`config.mk`:
```
export PLATFORM = ihp-sg13g2
export DESIGN_NAME = ahb_prot_region_match
export DESIGN_NICKNAME = d
export VERILOG_FILES = /design/src/rtl/ahb_prot_pkg.sv /design/src/rtl/ahb_prot_region_match.sv
export SDC_FILE = /design/constraint.sdc
export NUM_CORES = 1
export LEC_CHECK = 0
export ABC_AREA = 1
export BUFFER_PORTS_ARGS = -buffer_cell sg13g2_buf_2
export CORE_UTILIZATION = 40
export DETAILED_ROUTE_END_ITERATION = 10
export MAX_ROUTING_LAYER = Metal4
export PLACE_DENSITY = 0.8
export RECOVER_POWER = 25
export REMOVE_ABC_BUFFERS = 1
export SYNTH_ARGS = -nofsm -noshare
export SYNTH_HDL_FRONTEND = slang
export SYNTH_SLANG_ARGS = --single-unit
```
`constraint.sdc`:
```
create_clock -name vclk -period 3.3
set_input_delay 0.825 -clock vclk [all_inputs]
set_output_delay 0.825 -clock vclk [all_outputs]
set_load 0.05 [all_outputs]
```
`src/rtl/ahb_prot_pkg.sv`:
```
// ahb_prot_pkg
//   Shared definitions for the AHB-Lite protection checker:
//   - HTRANS encodings
//   - HPROT bit positions
//   - region_attr bit positions
//   - error-response FSM state encoding
//   - a helper that evaluates the per-attribute access checks
package ahb_prot_pkg;

  localparam logic [1:0] HTRANS_IDLE   = 2'b00;
  localparam logic [1:0] HTRANS_BUSY   = 2'b01;
  localparam logic [1:0] HTRANS_NONSEQ = 2'b10;
  localparam logic [1:0] HTRANS_SEQ    = 2'b11;

  localparam int HPROT_DATA  = 0;
  localparam int HPROT_PRIV  = 1;
  localparam int HPROT_BUF   = 2;
  localparam int HPROT_CACHE = 3;

  // region_attr slice layout is {ro, xn, priv_only}
  localparam int ATTR_PRIV_ONLY = 0;
  localparam int ATTR_XN        = 1;
  localparam int ATTR_RO        = 2;
  localparam int ATTR_W         = 3;

  typedef enum logic [1:0] {
    ST_IDLE = 2'b00,
    ST_ERR1 = 2'b01,
    ST_ERR2 = 2'b10
  } err_state_e;

  // Returns one failure flag per attribute, laid out like region_attr.
  function automatic logic [ATTR_W-1:0] attr_fail(
    input logic [ATTR_W-1:0] attr,
    input logic              write,
    input logic [1:0]        hprot_lo
  );
    logic [ATTR_W-1:0] f;
    f[ATTR_PRIV_ONLY] = attr[ATTR_PRIV_ONLY] & ~hprot_lo[HPROT_PRIV];
    f[ATTR_XN]        = attr[ATTR_XN]        & ~hprot_lo[HPROT_DATA];
    f[ATTR_RO]        = attr[ATTR_RO]        & write;
    return f;
  endfunction

endpackage

```
`src/rtl/ahb_prot_region_match.sv`:
```
// ahb_prot_region_match
//   Combinational compare of one address against NUM_REGIONS masked regions.
//   The lowest-numbered enabled region that matches wins.
// Ports:
//   i_addr       address under test
//   i_region_en  per-region enable
//   i_base       packed region base addresses
//   i_mask       packed region masks (1 = bit participates in compare)
//   i_attr       packed region attributes {ro, xn, priv_only}
//   o_hit        some enabled region matched
//   o_idx        index of the winning region
//   o_attr       attributes of the winning region (zero when no hit)
module ahb_prot_region_match
  import ahb_prot_pkg::*;
#(
  parameter int ADDR_W      = 32,
  parameter int NUM_REGIONS = 4,
  parameter int IDX_W       = 2
) (
  input  logic [ADDR_W-1:0]             i_addr,
  input  logic [NUM_REGIONS-1:0]        i_region_en,
  input  logic [NUM_REGIONS*ADDR_W-1:0] i_base,
  input  logic [NUM_REGIONS*ADDR_W-1:0] i_mask,
  input  logic [NUM_REGIONS*ATTR_W-1:0] i_attr,
  output logic                          o_hit,
  output logic [IDX_W-1:0]              o_idx,
  output logic [ATTR_W-1:0]             o_attr
);

  // Priority select: scanning from the top index down lets lower indices overwrite.
  always_comb begin
    o_hit  = 1'b0;
    o_idx  = {IDX_W{1'b0}};
    o_attr = {ATTR_W{1'b0}};
    for (int i = NUM_REGIONS - 1; i >= 0; i--) begin
      if (i_region_en[i] &&
          (((i_addr ^ i_base[i*ADDR_W +: ADDR_W]) & i_mask[i*ADDR_W +: ADDR_W]) == {ADDR_W{1'b0}})) begin
        o_hit  = 1'b1;
        o_idx  = IDX_W'(i);
        o_attr = i_attr[i*ATTR_W +: ATTR_W];
      end else begin
        o_hit  = o_hit;
        o_idx  = o_idx;
        o_attr = o_attr;
      end
    end
  end

endmodule

```
==> flow_metrics.env, run 1 <==
export IMPL_p_leak_uw=0.370
export IMPL_antenna_cells=0
export IMPL_drt_iter0_drc=177
export IMPL_cpPeakStageDelay_ns=0.15
export IMPL_path_max_fanout=4
export IMPL_drv_fanout=0
export IMPL_syn_area_mm2=0.00534
export IMPL_grt_max_degree=9
export IMPL_instances_no_fill=875
export IMPL_p_int_uw=178
export IMPL_synthCells=586
export IMPL_status="finished clean"
export IMPL_die_h_um=151
export IMPL_final_util_pct=58.7
export IMPL_drc_errors=0
export IMPL_ir_drop_mv=0.812
export IMPL_fin_nets=1181
export IMPL_wl_per_cell_um=22.4
export IMPL_pre_cts_ws_ns=0.427
export IMPL_area_growth_pct=43.5
export IMPL_cap_violations=0
export IMPL_fin_ws_ns=0.463
export IMPL_p_per_area_mw_per_mm2=41.7
export IMPL_die_width_um=151
export IMPL_power_group_top="combinational logic"
export IMPL_row_count=30
export IMPL_drive_gt1_share_pct=38.9
export IMPL_seq_power_uw=0
export IMPL_combPwrFrac_pct=99.9
export IMPL_cts_resized=0
export IMPL_worstHoldPathCells=5
export IMPL_vias=4067
export IMPL_vias_per_cell=4.65
export IMPL_regArea_um2=0
export IMPL_layout_common_cells="buf_2 (309), nand2_1 (195), nor2_1 (93)"
export IMPL_criticalPathCategory="in2out"
export IMPL_dp_hpwl_mm=18.4
export IMPL_p_switching_uw=141
export IMPL_first_pass_iters=4
export IMPL_wirelength_mm=19.6
export IMPL_synth_cell_types=22
export IMPL_min_period_ns=2.84
export IMPL_tightest_slew_ns=0.239
export IMPL_path_common_cell="nor2_1"
export IMPL_cp_cell_sequence="buf_2 -> xnor2_1 -> nor2b_1 -> nor2_1 -> nand2_1 -> nor2_1 -> nand3_1 -> nor2b_1 -> nand2_2 -> nor2b_1 -> nor2_1 -> nor2_1 -> buf_2"
export IMPL_synthesis_yosys_warnings=0
export IMPL_hold_class="in2out"
export IMPL_power_frac_seq_pct=0
export IMPL_grt_remaining_overflow=0
export IMPL_synth_seq_area_share_pct=0
export IMPL_required_ns=2.47
export IMPL_cts_setup_buffers=0
export IMPL_routabilityCongestion=0.812
export IMPL_drtAntennaViolNets=0
export IMPL_setup_viol=0
export IMPL_grt_pass1_wl_mm=27.6
export IMPL_slew_viol_final=0
export IMPL_clock_buffers=0
export IMPL_antenna_found_initial=0
export IMPL_cts_hold_buf=0
export IMPL_tap_cells=0
export IMPL_placed_cells=875
export IMPL_avgSynthCellArea_um2=9.11
export IMPL_core_area_mm2=0.0131
export IMPL_seq_cell_count=0
export IMPL_port_buffers=310
export IMPL_rsz0062_at_grt="no"
export IMPL_start_kind="input port"
export IMPL_grt_use_total_pct=14.9
export IMPL_start_util_pct=40.9
export IMPL_nFillCells=858
export IMPL_hold_viol=0
export IMPL_period_share_pct=86.0
export IMPL_powerComb_uw=319
export IMPL_max_freq_mhz=353
export IMPL_power_uw=319
export IMPL_dieArea_mm2=0.0227
export IMPL_final_common_cell="buf_2"
export IMPL_first_global_vias=4192
export IMPL_worstSetupEndpointType="primary output"
export IMPL_crit_path_top_delay_cell="buf_2"
export IMPL_cp_arrival_ns=2.01
export IMPL_slew_headroom_pct=90.4
export IMPL_tns_ns=0
export IMPL_netSwitchingFraction_pct=44.1
export IMPL_io_pins=310
==> final cells by class <==
class	instances	area [µm²]	area share, %
Inverter	46	261	3.41
Timing Repair Buffer	310	2810	36.7
Multi-Input combinational cell	519	4590	59.9
==> power groups by stage <==
stage | sequential (µW) | combinational (µW) | clock, µW
2_1_floorplan | 0 | 145 | 0
3_3_place_gp | 0 | 313 | 0
3_5_place_dp | 0 | 318 | 0
4_1_cts | 0 | 319 | 0
5_1_grt | 0 | 356 | 0
==> synth_stat cells, drive strengths merged <==
library cell | instances | area share, %
inv | 46 | 4.9
or2 | 7 | 1.2
buf | 21 | 9.1
nand3b | 1 | 0.24
xnor2 | 29 | 7.9
o21ai | 15 | 2.5
nand2b | 16 | 2.8
nor2 | 104 | 15
nor2b | 55 | 9.6
a21oi | 7 | 1.2
nand2 | 203 | 28
xor2 | 31 | 8.4
nand3 | 40 | 6.8
nor3 | 11 | 2.3
==> path summary, 6_finish.rpt <==
| path | from | endpoint | slack [ns] |
|---|---|---|---|
| worst max-delay path | i_addr[12] | o_attr[0] | 0.46 |
| worst min-delay path | i_attr[10] | o_attr[1] | 2.00 |
==> routing by layer <==
layer   share of wire, %  global-route usage, %  wire length, µm  vias up
Metal4               1.3                      0              254        0
Metal2                52                   25.3            10100     1670
Metal3                47                   18.4             9220       52
Metal5                 0                      -                0        -
Metal1                 -                      -                -     2345
==> worst max-delay path: cells and delay by family <==
family	cells	cell delay [ns]
buf+inv	2	0.25
xor+xnor	1	0.13
simple gates	10	0.80
==> kinds of logic after synthesis <==
family | after synthesis | synth area share [%]
AND/OR/NAND/NOR | 437 | 66.0
XOR/XNOR | 60 | 16.3
AO/OA/AOI/OAI | 22 | 3.74
buffers and inverters | 67 | 14.0
==> metrics by stage <==
stage	hold WS, ns	cell area, µm²
global route	2.02	7660
detailed placement	2.00	7670
global placement	2.00	7670
finish	2.00	7660
floorplan	1.90	4850
CTS	2.00	7670
Power figures use the tool's default switching activity.
==> run 2, diff against run 1 <==
==> constraint.sdc (replaced) <==
create_clock -name vclk -period 3.3
set_input_delay 0.825 -clock vclk [all_inputs]
set_output_delay 0.825 -clock vclk [all_outputs]
set_load 0.02 [all_outputs]
==> run 2 against run 1 <==
Global-route usage decreased by 0.43 points; power is 0.47% lower; fmax is 1.6% higher; sequential share of layout area unchanged; worst hold slack worse by 0.042 ns; via count decreased by 1.3%; die area is the same; design area is essentially flat; critical endpoint is now o_attr[1]; largest cell class unchanged.
==> flow_metrics.env, run 2 (synthesis results as in run 1) <==
export IMPL_dieArea_mm2=0.0227
export IMPL_port_buffers=310
export IMPL_cp_cell_sequence="buf_2 -> inv_2 -> nand2_1 -> nor2b_1 -> nor2_1 -> nand2_1 -> inv_1 -> nand2_1 -> nor2_1 -> nand3_1 -> nand2_1 -> nand2_1 -> nor2b_2 -> nor2_1 -> buf_2"
export IMPL_drive_gt1_share_pct=38.9
export IMPL_dp_hpwl_mm=18.1
export IMPL_rsz0062_at_grt="no"
export IMPL_slew_headroom_pct=92.5
export IMPL_drtAntennaViolNets=0
export IMPL_start_util_pct=40.9
export IMPL_grt_use_total_pct=14.5
export IMPL_path_max_fanout=5
export IMPL_setup_viol=0
export IMPL_cts_resized=0
export IMPL_drc_errors=0
export IMPL_grt_remaining_overflow=0
export IMPL_ir_drop_mv=1.48
export IMPL_drv_fanout=0
export IMPL_antenna_found_initial=0
export IMPL_path_common_cell="nand2_1"
export IMPL_p_per_area_mw_per_mm2=41.5
export IMPL_final_common_cell="buf_2"
export IMPL_combPwrFrac_pct=99.9
export IMPL_fin_nets=1181
export IMPL_netSwitchingFraction_pct=43.8
export IMPL_status="finished clean"
export IMPL_required_ns=2.47
export IMPL_cts_hold_buf=0
export IMPL_die_h_um=151
export IMPL_regArea_um2=0
export IMPL_antenna_cells=0
export IMPL_p_switching_uw=139
export IMPL_die_width_um=151
export IMPL_power_group_top="combinational logic"
export IMPL_first_global_vias=4100
export IMPL_slew_viol_final=0
export IMPL_clock_buffers=0
export IMPL_grt_pass1_wl_mm=26.8
export IMPL_cts_setup_buffers=0
export IMPL_cp_arrival_ns=1.97
export IMPL_vias=4013
export IMPL_period_share_pct=84.6
export IMPL_io_pins=310
export IMPL_crit_family="simple AND/OR/NAND/NOR gates"
export IMPL_power_frac_seq_pct=0
export IMPL_cp_buffers_inverters=4
export IMPL_hold_class="in2out"
export IMPL_powerComb_uw=318
export IMPL_wl_per_cell_um=22.0
export IMPL_worstSetupEndpointType="primary output"
export IMPL_seq_cell_count=0
export IMPL_first_pass_iters=4
export IMPL_drt_iter0_drc=176
export IMPL_nFillCells=878
export IMPL_max_freq_mhz=358
export IMPL_fin_ws_ns=0.508
export IMPL_hold_viol=0
export IMPL_seq_power_uw=0
export IMPL_layout_common_cells="buf_2 (310), nand2_1 (196), nor2_1 (93)"
export IMPL_criticalPathCategory="in2out"
export IMPL_tns_ns=0
export IMPL_min_period_ns=2.79
export IMPL_core_area_mm2=0.0131
export IMPL_crit_path_top_delay_cell="nand3_1"
export IMPL_p_int_uw=178
export IMPL_row_count=30
export IMPL_tightest_slew_ns=0.189
export IMPL_wirelength_mm=19.2
export IMPL_cpPeakStageDelay_ns=0.13
export IMPL_pre_cts_ws_ns=0.516
export IMPL_tap_cells=0
export IMPL_area_growth_pct=43.5
export IMPL_routabilityCongestion=0.784
export IMPL_grt_max_degree=9
export IMPL_p_leak_uw=0.366
export IMPL_start_kind="input port"
export IMPL_cap_violations=0
export IMPL_vias_per_cell=4.59
-- run 2: cell types whose count changed in the layout (fill, tap and decap cells not counted) --
cell and delta:
nand2_1 +1, buf_1 -1, buf_2 +1, nand2_2 -1
-- run 2: worst paths after layout --
check / to / cells past startpoint / start / slack [ns]
max: o_attr[1] / 15 / i_addr[27] / 0.51
min: o_attr[2] / 5 / i_attr[2] / 1.96
-- run 2: metal layers --
layer,vias up,track usage [%],wire length (µm)
Metal1,2343,-,-
Metal2,1632,24.5,9910
Metal3,38,18.0,9160
Metal4,0,0,151
Metal5,-,-,0
-- run 2: cell type report --
cell class                      instances  area, µm²  area share, %
Multi-Input combinational cell        519       4590           59.9
Timing Repair Buffer                  310       2810           36.7
Inverter                               46        261           3.41
-- run 2: through the flow --
step / power, µW / instances / util (%) / hold slack [ns] / instance area [µm²]
floorplan: 145 / 565 / - / 1.84 / 4850
global placement: 313 / 875 / 58.7 / 1.96 / 7670
detailed placement: 317 / 875 / 58.7 / 1.96 / 7670
CTS: 318 / 875 / 58.7 / 1.96 / 7670
global route: 353 / 875 / 58.7 / 1.97 / 7660
finish: 318 / 875 / 58.7 / 1.96 / 7660
-- run 2: power by group through the flow --
stage | Sequential, µW | Clock [µW] | Combinational [µW]
CTS | 0 | 0 | 318
global route | 0 | 0 | 353
detailed placement | 0 | 0 | 317
floorplan | 0 | 0 | 145
global placement | 0 | 0 | 313
